==> src/rtl/alu_share_pkg.sv <==
// alu_share_pkg
//   Shared definitions for the two-requester ALU arbiter and its ALU core:
//   - default datapath widths,
//   - FSM state encoding,
//   - ALU operation codes,
//   - a small one-hot helper for the requester id.
package alu_share_pkg;

  localparam int DATA_W_DEF  = 16;
  localparam int OP_W_DEF    = 3;
  localparam int SHAMT_W_DEF = 4;

  typedef logic [1:0] state_t;

  // FSM encoding; 2'd3 is unused and recovers to IDLE.
  localparam state_t ST_IDLE = 2'd0;
  localparam state_t ST_EXEC = 2'd1;
  localparam state_t ST_RESP = 2'd2;

  // ALU operation codes. Every 3-bit code has a defined meaning.
  localparam logic [2:0] OP_ADD = 3'd0;
  localparam logic [2:0] OP_SUB = 3'd1;
  localparam logic [2:0] OP_AND = 3'd2;
  localparam logic [2:0] OP_OR  = 3'd3;
  localparam logic [2:0] OP_SLL = 3'd4;
  localparam logic [2:0] OP_SRA = 3'd5;
  localparam logic [2:0] OP_XOR = 3'd6;
  localparam logic [2:0] OP_SRL = 3'd7;

  // Requester id (0/1) to its one-hot handshake bit.
  function automatic logic [1:0] id_onehot(input logic id);
    return id ? 2'b10 : 2'b01;
  endfunction

endpackage

==> src/rtl/alu_share_arbiter_alu_core.sv <==
// alu_core
//   Purely combinational 16-bit ALU with shifter.
//   Ports:
//     a, b   : operands
//     op     : operation select (alu_share_pkg OP_* codes)
//     bneg   : inverts B with carry-in 1 (two's-complement negate) on the adder,
//              plain inversion for the logic ops
//     shamt  : shift amount applied to A for the shift ops
//     result : operation result
//     zero   : result == 0
//     ovf    : signed overflow of the adder (adder ops only)
//     cout   : carry out of the adder (adder ops only)
module alu_core
  import alu_share_pkg::*;
#(
  parameter int DATA_W  = DATA_W_DEF,
  parameter int OP_W    = OP_W_DEF,
  parameter int SHAMT_W = SHAMT_W_DEF
) (
  input  logic [DATA_W-1:0]  a,
  input  logic [DATA_W-1:0]  b,
  input  logic [OP_W-1:0]    op,
  input  logic               bneg,
  input  logic [SHAMT_W-1:0] shamt,
  output logic [DATA_W-1:0]  result,
  output logic               zero,
  output logic               ovf,
  output logic               cout
);

  logic              negate_s;
  logic [DATA_W-1:0] b_eff_s;
  logic [DATA_W:0]   sum_s;

  // Operation decode, adder, logic unit and shifter.
  always_comb begin
    // SUB always subtracts; bneg lets any op see an inverted B.
    negate_s = bneg | (op == OP_SUB);
    b_eff_s  = negate_s ? ~b : b;
    sum_s    = {1'b0, a} + {1'b0, b_eff_s} + {{DATA_W{1'b0}}, negate_s};
    result   = {DATA_W{1'b0}};
    ovf      = 1'b0;
    cout     = 1'b0;
    case (op)
      OP_ADD, OP_SUB: begin
        result = sum_s[DATA_W-1:0];
        cout   = sum_s[DATA_W];
        // Overflow: operands agree in sign, sum disagrees.
        ovf    = (a[DATA_W-1] == b_eff_s[DATA_W-1]) &&
                 (sum_s[DATA_W-1] != a[DATA_W-1]);
      end
      OP_AND:  result = a & b_eff_s;
      OP_OR:   result = a | b_eff_s;
      OP_XOR:  result = a ^ b_eff_s;
      OP_SLL:  result = a << shamt;
      OP_SRA:  result = $signed(a) >>> shamt;
      OP_SRL:  result = a >> shamt;
      default: result = {DATA_W{1'b0}};
    endcase
    zero = (result == {DATA_W{1'b0}});
  end

endmodule

==> src/rtl/alu_share_arbiter.sv <==
// alu_share_arbiter
//   Shares one ALU core between two requesters with round-robin arbitration.
//   Flow: IDLE (grant + operand capture) -> EXEC (ALU on registered operands,
//   result capture) -> RESP (hold response to owner until consumed) -> IDLE.
//   Ports:
//     clk, reset             : clock, asynchronous active-high reset
//     req_valid / req_ready  : per-requester request handshake (bit i)
//     req_a/req_b            : operands, slice i per requester
//     req_op/req_bneg/req_shamt : ALU controls, slice/bit i per requester
//     resp_valid / resp_ready: per-requester response handshake (bit i)
//     resp_result/zero/ovf/cout : registered ALU result and flags
module alu_share_arbiter
  import alu_share_pkg::*;
#(
  parameter int DATA_W  = DATA_W_DEF,
  parameter int OP_W    = OP_W_DEF,
  parameter int SHAMT_W = SHAMT_W_DEF
) (
  input  logic                 clk,
  input  logic                 reset,
  input  logic [1:0]           req_valid,
  output logic [1:0]           req_ready,
  input  logic [2*DATA_W-1:0]  req_a,
  input  logic [2*DATA_W-1:0]  req_b,
  input  logic [2*OP_W-1:0]    req_op,
  input  logic [1:0]           req_bneg,
  input  logic [2*SHAMT_W-1:0] req_shamt,
  output logic [1:0]           resp_valid,
  input  logic [1:0]           resp_ready,
  output logic [DATA_W-1:0]    resp_result,
  output logic                 resp_zero,
  output logic                 resp_ovf,
  output logic                 resp_cout
);

  state_t               state_q, state_d;
  logic                 last_q, last_d;
  logic                 owner_q, owner_d;
  logic [DATA_W-1:0]    a_q, a_d;
  logic [DATA_W-1:0]    b_q, b_d;
  logic [OP_W-1:0]      op_q, op_d;
  logic                 bneg_q, bneg_d;
  logic [SHAMT_W-1:0]   shamt_q, shamt_d;
  logic [1:0]           resp_valid_q, resp_valid_d;
  logic [DATA_W-1:0]    result_q, result_d;
  logic                 zero_q, zero_d;
  logic                 ovf_q, ovf_d;
  logic                 cout_q, cout_d;

  logic                 any_valid_s;
  logic                 grant_s;
  logic [DATA_W-1:0]    alu_result_s;
  logic                 alu_zero_s;
  logic                 alu_ovf_s;
  logic                 alu_cout_s;

  // The core only ever sees the registered operands.
  alu_core #(
    .DATA_W  (DATA_W),
    .OP_W    (OP_W),
    .SHAMT_W (SHAMT_W)
  ) u_alu_core (
    .a      (a_q),
    .b      (b_q),
    .op     (op_q),
    .bneg   (bneg_q),
    .shamt  (shamt_q),
    .result (alu_result_s),
    .zero   (alu_zero_s),
    .ovf    (alu_ovf_s),
    .cout   (alu_cout_s)
  );

  // Round-robin grant: on a tie the requester not served last wins.
  always_comb begin
    any_valid_s = |req_valid;
    case (req_valid)
      2'b01:   grant_s = 1'b0;
      2'b10:   grant_s = 1'b1;
      2'b11:   grant_s = ~last_q;
      default: grant_s = 1'b0;
    endcase
    if ((state_q == ST_IDLE) && any_valid_s) begin
      req_ready = id_onehot(grant_s);
    end else begin
      req_ready = 2'b00;
    end
  end

  // FSM next state, operand capture and response capture.
  always_comb begin
    state_d      = state_q;
    last_d       = last_q;
    owner_d      = owner_q;
    a_d          = a_q;
    b_d          = b_q;
    op_d         = op_q;
    bneg_d       = bneg_q;
    shamt_d      = shamt_q;
    resp_valid_d = resp_valid_q;
    result_d     = result_q;
    zero_d       = zero_q;
    ovf_d        = ovf_q;
    cout_d       = cout_q;
    case (state_q)
      ST_IDLE: begin
        // The granted requester is always valid, so any valid means acceptance.
        if (any_valid_s) begin
          owner_d = grant_s;
          a_d     = grant_s ? req_a[2*DATA_W-1:DATA_W]      : req_a[DATA_W-1:0];
          b_d     = grant_s ? req_b[2*DATA_W-1:DATA_W]      : req_b[DATA_W-1:0];
          op_d    = grant_s ? req_op[2*OP_W-1:OP_W]         : req_op[OP_W-1:0];
          bneg_d  = grant_s ? req_bneg[1]                   : req_bneg[0];
          shamt_d = grant_s ? req_shamt[2*SHAMT_W-1:SHAMT_W] : req_shamt[SHAMT_W-1:0];
          state_d = ST_EXEC;
        end else begin
          state_d = ST_IDLE;
        end
      end
      ST_EXEC: begin
        result_d     = alu_result_s;
        zero_d       = alu_zero_s;
        ovf_d        = alu_ovf_s;
        cout_d       = alu_cout_s;
        resp_valid_d = id_onehot(owner_q);
        state_d      = ST_RESP;
      end
      ST_RESP: begin
        // Only the owner's resp_ready can release the response.
        if (resp_ready[owner_q]) begin
          resp_valid_d = 2'b00;
          last_d       = owner_q;
          state_d      = ST_IDLE;
        end else begin
          state_d = ST_RESP;
        end
      end
      default: begin
        resp_valid_d = 2'b00;
        state_d      = ST_IDLE;
      end
    endcase
  end

  // State and datapath registers; reset drops any in-flight operation.
  always_ff @(posedge clk or posedge reset) begin
    if (reset) begin
      state_q      <= ST_IDLE;
      last_q       <= 1'b1;
      owner_q      <= 1'b0;
      a_q          <= {DATA_W{1'b0}};
      b_q          <= {DATA_W{1'b0}};
      op_q         <= {OP_W{1'b0}};
      bneg_q       <= 1'b0;
      shamt_q      <= {SHAMT_W{1'b0}};
      resp_valid_q <= 2'b00;
      result_q     <= {DATA_W{1'b0}};
      zero_q       <= 1'b0;
      ovf_q        <= 1'b0;
      cout_q       <= 1'b0;
    end else begin
      state_q      <= state_d;
      last_q       <= last_d;
      owner_q      <= owner_d;
      a_q          <= a_d;
      b_q          <= b_d;
      op_q         <= op_d;
      bneg_q       <= bneg_d;
      shamt_q      <= shamt_d;
      resp_valid_q <= resp_valid_d;
      result_q     <= result_d;
      zero_q       <= zero_d;
      ovf_q        <= ovf_d;
      cout_q       <= cout_d;
    end
  end

  assign resp_valid  = resp_valid_q;
  assign resp_result = result_q;
  assign resp_zero   = zero_q;
  assign resp_ovf    = ovf_q;
  assign resp_cout   = cout_q;

endmodule

==> config.mk <==
export PLATFORM = asap7
export DESIGN_NAME = alu_share_arbiter
export DESIGN_NICKNAME = d
export VERILOG_FILES = /design/src/rtl/alu_share_pkg.sv /design/src/rtl/alu_share_arbiter_alu_core.sv /design/src/rtl/alu_share_arbiter.sv
export SDC_FILE = /design/constraint.sdc
export NUM_CORES = 1
export LEC_CHECK = 0
export ABC_AREA = 0
export BUFFER_PORTS_ARGS = -buffer_cell BUFx2_ASAP7_75t_R
export CAP_MARGIN = 20
export CORE_UTILIZATION = 60
export CORNER = TC
export DETAILED_ROUTE_END_ITERATION = 6
export GPL_TIMING_DRIVEN = 0
export HOLD_SLACK_MARGIN = 6.0
export PLACE_DENSITY = 0.92
export SYNTH_ARGS = -nofsm -noshare
export SYNTH_HDL_FRONTEND = slang
export SYNTH_SLANG_ARGS = --single-unit
==> constraint.sdc <==
# times in ps, capacitances in fF
create_clock -name clk -period 610 [get_ports clk]
set_input_delay 122 -clock clk [delete_from_list [all_inputs] [get_ports clk]]
set_output_delay 122 -clock clk [all_outputs]
set_load 5 [all_outputs]
Yosys cells after proc, flatten, opt, wreduce, memory -nomap -nowiden
Cells that the tools add are included.
{ "totals": {"reg_bits": 65, "word_cells": 70, "output_inout_bits": 23} }
{ "classes": {"n_reduce_logical": 10, "shift": 3, "eq_ne": 14, "bitwise_logic": 7, "n_addsub": 2, "muxes": 20, "order_cmp": 1} }
{ "ops": {"columns": ["operator", "count"], "rows": [
  ["16-bit one-hot mux with 7 select lines", 1],
  ["16-bit 2-to-1 mux", 3],
  ["16-bit by 16-bit adder with 17-bit output", 1],
  ["17-bit by 1-bit adder with 17-bit output", 1],
  ["16-bit AND", 1],
  ["16-bit logical NOT", 1],
  ["16-bit NOT", 1],
  ["16-bit OR", 1],
  ["16-bit by 4-bit left shift with 16-bit output", 1],
  ["16-bit by 4-bit right shift with 16-bit output", 1],
  ["16-bit by 4-bit >>> shifter with 16-bit output", 1],
  ["16-bit bitwise XOR", 1],
  ["3-bit == test, second input constant", 4],
  ["2-bit one-hot mux with 3 select lines", 2],
  ["2-bit 2-to-1 mux", 5],
  ["2-bit == test, second input constant", 3],
  ["3-bit by 2-bit == test with 1-bit output, second input constant", 2],
  ["1-bit 2-to-1 mux", 6],
  ["2-bit AND reduction", 3],
  ["4-bit 2-to-1 mux", 1],
  ["2-bit OR reduction", 2],
  ["3-bit by 1-bit == test with 1-bit output, second input constant", 1],
  ["3-bit logical NOT", 1],
  ["3-bit 2-to-1 mux", 1],
  ["10 further kinds", 12]
]} }

Longest topological paths before layout
Gate-level depths: netlist (run 1).
{ "depth": {"depth_word": 8, "mapped_depth": 15, "depth_no_buf": 13} }

Hierarchy
From an unflattened synthesis (run 1), not the netlist that was laid out.
{ "hier_totals": {"cells_unflattened": 990, "hier_area_um2": 117.369} }
{ "by_module_without_submodules": {"columns": ["mod", "cells_each", "instances", "area_each_um2", "seq_area_each_um2"], "rows": [
  ["alu_core", 677, 1, 70.596, 0.000],
  ["alu_share_arbiter", 313, 1, 46.773, 24.640]
]} }

Least setup slack after synthesis (run 1)
Ideal clock, no wire load.
{ "synth_path": {"kind": "reg2reg", "from": "register op_q[0]", "to": "register zero_q, in the netlist resp_zero", "n_path_buf": 1, "path_stages_with_launch": 15, "setup_ps": 28.3, "required_ps": 581.7, "period_less_slack_ps": 575.8, "path_slack_ps": 34.2, "t_arrival_ps": 547.5, "path_cell_list": "DFFASRHQNx1 > INVx1 > BUFx2 > AND4x1 > NOR2x1 > FAx1 > OA21x2 > OA33x2 > AND4x1 > NOR2x1 > OA211x2 > OR3x1 > OR5x1 > OR5x1 > OAI22x1"} }
{ "synth_via": {"elab_chain_len": 7, "word_cells_on_any_way": 18, "cone_classes": "add/sub: 2; eq/ne: 7; mux: 2; bitwise: 4; reduce/logical: 3"} }
{ "synth_lines": {"columns": ["element", "line", "source"], "rows": [
  ["from (decl)", "alu_share_arbiter.sv:41", "logic [OP_W-1:0] op_q, op_d;"],
  ["from (signal assigned)", "alu_share_arbiter.sv:153", "op_q <= {OP_W{1'b0}};"],
  ["from (signal assigned)", "alu_share_arbiter.sv:167", "op_q <= op_d;"],
  ["3-bit by 1-bit == test with 1-bit output", "alu_share_arbiter_alu_core.sv:38, alu_share_arbiter_alu_core.sv:44", null],
  ["1-bit OR", "alu_share_arbiter_alu_core.sv:38", "negate_s = bneg | (op == OP_SUB);"],
  ["16-bit 2-to-1 mux", "alu_share_arbiter_alu_core.sv:39", "b_eff_s = negate_s ? ~b : b;"],
  ["16-bit by 16-bit adder with 17-bit output", "alu_share_arbiter_alu_core.sv:40", "sum_s = {1'b0, a} + {1'b0, b_eff_s} + {{DATA_W{1'b0}}, negate_s};"],
  ["17-bit by 1-bit adder with 17-bit output", "alu_share_arbiter_alu_core.sv:40", null],
  ["16-bit one-hot mux with 7 select lines *", "alu_share_arbiter_alu_core.sv:44", "case (op)"],
  ["16-bit logical NOT *", "alu_share_arbiter_alu_core.sv:60", "zero = (result == {DATA_W{1'b0}});"],
  ["to (signal assigned)", "alu_share_arbiter.sv:172", "zero_q <= zero_d;"],
  ["to (decl)", "alu_share_arbiter.sv:46", "logic zero_q, zero_d;"]
]} }
Mark *: on every way between the ends. The rest lies on a longest branch, timed or not.
A chain may end at the register's enable or synchronous reset.

Final worst setup path (run 1)
{ "layout_path": {"from": "register op_q[2]", "to": "register zero_q, in the netlist resp_zero"} }
The elaborated chain is that of the path after synthesis.

==> results.cfg, run 1 <==
[status]
status = completed

[synthesis]
synth_seq_area_share = 0.212
synth_seq_cells = 65
avgSynthCellArea_um2 = 0.122
ys_types = 47
yosysWarningCount = 1
syn_area_um2 = 116
synthCells = 953
synth_ff_type = DFFASRHQNx1
async_flop_share = 1.00

[routing]
num_vias = 10700
m3_wirelength_um = 1520
wl_per_cell_um = 2.54
drt-total-wl_um = 3160
drtAntennaViolNets = 0
drc = 0
wl_m2_um = 948
m4_length_um = 558
drt_iter0_drc = 432
drt-vias-per-instance = 8.58
drt_pre_antenna_iters = 5

[timing]
rsz0062_at_grt = false
maxSlewHeadroom = 0.719
clock_skew_ps = 5.69
final-hold-violation-count = 0
tightestPinTransition_ps = 89.8
maxSlewViolCount = 0
setup_tns_ps = 0
min_period_over_period = 0.970
setup_viol = 0
fin_crit_ps = 592
fmax_mhz = 1690

[global_routing]
grt.total_usage = 0.152
grt_pass1_vias = 9405
grt_pass1_wl_um = 4820
grt_start_max_net_pins = 33
grt_overflow = 0

[final_layout]
layout_commonest_cell = BUFx2
final_nets = 1226
fin_area_um2 = 132
syn_to_final_growth_pct = 13.9
layout_common_cells = BUFx2, AO21x1, OA211x2, NOR2x1, INVx1
n_antenna_cell = 0
drive_gt1_frac = 0.441

[clock_tree]
cts_buffer_depth = 2
cts_tree = done
htreeDepth = 3
cts_buffers = 9
cts-hold-fix-buffers = 0
path_clk_slew_ps = 22
clk-insertion-delay-late_ps = 66
cts_root_buffer = BUFx4
cts.sinks = 65

[critical_path]
startpoint_type = flop
cp-end-kind = flop
worstPathRequired_ps = 654
critPathKind = flop to flop
arrival_ps = 636
critPathMaxFanout = 10

[place]
port_buffers = 108
dp.final_hpwl_um = 2500
postPlaceCellArea_um2 = 130
gp_congestion = 0.678

[die]
rows = 51
ios = 109
dieWidth_um = 15.9
die-area_um2 = 253
coreArea_um2 = 191
start_util = 0.608
fp.dieH_um = 15.9

[flow_run]
drv_cap = 0

[hold_path]
hold_class = flop to flop
[path summary, 6_finish.rpt]
check	start	slack, ps	cells after the start	end
worst max-delay path	op_q[2]	18	13	resp_zero
worst min-delay path	resp_zero	57	1	resp_zero
worst max register to register	op_q[2]	18	13	resp_zero
worst min register to register	resp_zero	57	1	resp_zero
max in group asynchronous	reset	472	3	last_q
min in group asynchronous	reset	60	2	a_q[10]
[through the flow]
stage,utilization,hold slack (ps),setup slack [ps],std cells
after floorplan,-,55.1,34.2,1017
after global placement,0.679,57.6,-11.8,1227
after detailed placement,0.683,57.7,-18.1,1229
after CTS,0.692,57.1,5.90,1246
after global routing,0.692,57.2,14.4,1246
final,0.692,56.9,18.1,1246
[kinds of logic (layout without fill, tap and decap cells)]
family                     Yosys count  in the layout  share of synthesized area
xor gates and xnor gates            63             63                     0.0880
and+or+nand+nor                    311            311                      0.248
other                                1             65                   0.000377
AOI/OAI and AO/OA                  349            349                      0.362
adders and majority gates            3              3                    0.00402
buffers and inverters              161            288                     0.0859
DFF                                 65             65                      0.212
[synthesized netlist by cell type, types with 5 or more instances]
library cell | count | share of area
AO21x1 | 81 | 0.061
AO22x1 | 6 | 0.0068
OR3x1 | 56 | 0.042
AND4x1 | 14 | 0.012
XNOR2x1 | 8 | 0.012
OAI22x1 | 8 | 0.010
XNOR2x2 | 44 | 0.061
XOR2x2 | 11 | 0.015
NAND2x1 | 34 | 0.026
OA21x2 | 52 | 0.046
NOR2x1 | 73 | 0.055
OA211x2 | 77 | 0.077
OR4x1 | 17 | 0.015
NOR3x1 | 6 | 0.0083
DFFASRHQNx1 | 65 | 0.21
OR5x1 | 8 | 0.0080
AOI21x1 | 7 | 0.0070
BUFx2 | 86 | 0.054
AND3x1 | 24 | 0.018
AOI211x1 | 5 | 0.0075
AO221x1 | 51 | 0.064
OR2x2 | 29 | 0.022
AND2x2 | 41 | 0.031
AO32x1 | 10 | 0.010
OAI21x1 | 21 | 0.021
INVx1 | 70 | 0.026
[sequential cells by signal, summed over array words and instances, names as in the netlist]
signal and count:
op_q 3, bneg_q 1, state_q 2, resp_cout 1, b_q 16, resp_zero 1, last_q 1, owner_q 1
resp_valid 2, resp_ovf 1, a_q 16, resp_result 16, shamt_q 4
[area by class of cell]
cell class	count	area (um2)
multi-input cells	726	81.5
fillers	1056	58.9
flip-flops and latches	65	24.6
repair buffers	112	8.69
plain buffers	90	6.84
inverters	70	3.09
well taps	102	2.97
tie cells	65	2.84
clock buffers	12	1.37
clock inverters	4	0.306
[routing by layer]
metal / global-route usage / part of all wire
M7: 0 / 0
M2: 0.328 / 0.30
M4: 0.0644 / 0.18
M6: 0 / 0.00095
M5: 0.0416 / 0.040
M3: 0.307 / 0.48
[worst max-delay path: stages (launching register included)]
cell and delay [ps]:
DFFASRHQNx1 82, BUFx2 46, AND4x1 47, NOR2x1 24, FAx1 46, OA21x2 35
OA33x2 30, AND4x1 45, NOR2x1 27, OA211x2 37, OR3x1 34, OR5x1 48
OR5x1 51, OAI22x1 16
[repair_timing]
item	4_1_cts	5_1_grt
setup buffers	1	1
setup endpoints to repair	1	1
pin swaps	1	1
gates resized for setup	0	1
Power of run 1 is left out: the tool's default activity adds up to more than one toggle a clock period on the data nets, which glitch-free logic cannot reach.
==> run 2, diff against run 1 <==
--- a/config.mk
+++ b/config.mk
@@ -8,12 +8,14 @@
 export ABC_AREA = 0
 export BUFFER_PORTS_ARGS = -buffer_cell BUFx2_ASAP7_75t_R
 export CAP_MARGIN = 20
-export CORE_UTILIZATION = 60
+export CELL_PAD_IN_SITES_DETAIL_PLACEMENT = 2
+export CELL_PAD_IN_SITES_GLOBAL_PLACEMENT = 2
+export CORE_UTILIZATION = 24
 export CORNER = TC
 export DETAILED_ROUTE_END_ITERATION = 6
 export GPL_TIMING_DRIVEN = 0
 export HOLD_SLACK_MARGIN = 6.0
-export PLACE_DENSITY = 0.92
+export PLACE_DENSITY = 0.66
 export SYNTH_ARGS = -nofsm -noshare
 export SYNTH_HDL_FRONTEND = slang
 export SYNTH_SLANG_ARGS = --single-unit
==> results.cfg, run 2 (synthesized netlist as in run 1, its figures left out) <==
[final_layout]
final_cells = 1307
nFillCells = 2677
n_antenna_cell = 0
syn_to_final_growth_pct = 16.2
drive_gt1_frac = 0.441
layout_common_cells = BUFx2, AO21x1, OA211x2, NOR2x1, INVx1
final_nets = 1227
layout_commonest_cell = BUFx2

[die]
start_util = 0.242
die-area_um2 = 576
coreArea_um2 = 479
ios = 109
fp.dieH_um = 24.0
rows = 81
dieWidth_um = 24.0

[timing]
rsz0062_at_grt = false
min_period_over_period = 0.970
setup_tns_ps = 0
setup_ws_ps = 18.5
maxSlewViolCount = 0
clock_skew_ps = 3.58
tightestPinTransition_ps = 92.9
maxSlewHeadroom = 0.710
fin_hold_ws_ps = 59.4
fmax_mhz = 1690
fin_crit_ps = 592
final-hold-violation-count = 0
setup_viol = 0

[place]
post-place-cells = 1289
place_ws_ps = -39.3
port_buffers = 108
gp_congestion = 0.629
dp.final_hpwl_um = 3480

[critical_path]
critPathKind = flop to flop
startpoint_type = flop
path_cells = BUFx6f -> NAND2x2 -> OA21x2 -> BUFx6f -> XNOR2x1 -> FAx1 -> AND2x2 -> AO221x1 -> AND4x1 -> NOR2x1 -> OA211x2 -> OR3x1 -> OR5x1 -> OR5x1 -> OAI22x1
path_buf_inv = 2
cp-end-kind = flop
critPathTopFamily = simple AND/OR/NAND/NOR gates
crit_path_max_incr_delay_ps = 58
arrival_ps = 628
worstPathRequired_ps = 647
critPathMaxFanout = 10
critPathSlowestCell = DFFASRHQNx1

[global_routing]
grt.total_usage = 0.0879
grt_overflow = 0
grt_pass1_wl_um = 6160
grt_start_max_net_pins = 31
grt_pass1_vias = 9683

[routing]
m4_length_um = 279
wl_m2_um = 1900
num_vias = 10500
drt-total-wl_um = 4280
drt-vias-per-instance = 8.04
m3_wirelength_um = 2010
drc = 0
drtAntennaViolNets = 0
drt_iter0_drc = 320
wl_per_cell_um = 3.27
drt_pre_antenna_iters = 4

[clock_tree]
clk-insertion-delay-late_ps = 58
path_clk_slew_ps = 15
cts_root_buffer = BUFx8
cts.sinks = 65
cts_buffers = 9
cts_buffer_depth = 2
htreeDepth = 3
cts_tree = done
cts-hold-fix-buffers = 0

[hold_path]
hold_class = flop to flop

[status]
status = completed

[flow_run]
drv_cap = 0
run 2: stage by stage:
| step | utilization | instance area (um2) |
|---|---|---|
| 6_report | 0.282 | 135 |
| 5_1_grt | 0.282 | 135 |
| 4_1_cts | 0.281 | 135 |
| 3_5_place_dp | 0.276 | 132 |
| 3_3_place_gp | 0.274 | 132 |
| 2_1_floorplan | - | 119 |
run 2: what timing repair did:
item                       CTS  global route
pin swaps                    1             1
setup endpoints to repair    1             1
setup buffers                2             0
cloned                       0             0
gates resized for setup      0             2
run 2: path summary, 6_finish.rpt:
path	from	end	slack (ps)	cells after the start
min in group asynchronous	reset	shamt_q[1]	76	2
worst max register to register	op_q[1]	resp_zero	18	15
worst min register to register	resp_zero	resp_zero	59	1
max in group asynchronous	reset	last_q	459	3
worst min-delay path	resp_zero	resp_zero	59	1
worst max-delay path	op_q[1]	resp_zero	18	15
run 2: final cells by class:
| type | count | area, um2 | area share |
|---|---|---|---|
| timing repair buffer | 112 | 8.69 | 0.0644 |
| tie | 65 | 2.84 | 0.0211 |
| clock inverter | 1 | 0.0729 | 0.000540 |
| sequential | 65 | 24.6 | 0.183 |
| buffer | 91 | 6.93 | 0.0513 |
| clock buffer | 15 | 2.52 | 0.0187 |
| multi-input combinational | 726 | 81.5 | 0.604 |
| tap | 162 | 4.72 | 0.0350 |
| inverter | 70 | 3.09 | 0.0229 |
run 2: metal layers:
metal | part of all wire | GRT usage | vias to the layer above
M7 | 0 | 0 | -
M6 | 0 | 0 | 0
M5 | 0.021 | 0.0185 | 0
M4 | 0.065 | 0.0217 | 67
M3 | 0.47 | 0.173 | 513
M2 | 0.44 | 0.215 | 6123
M1 | - | - | 3805
Power of run 2 is left out for the same reason.
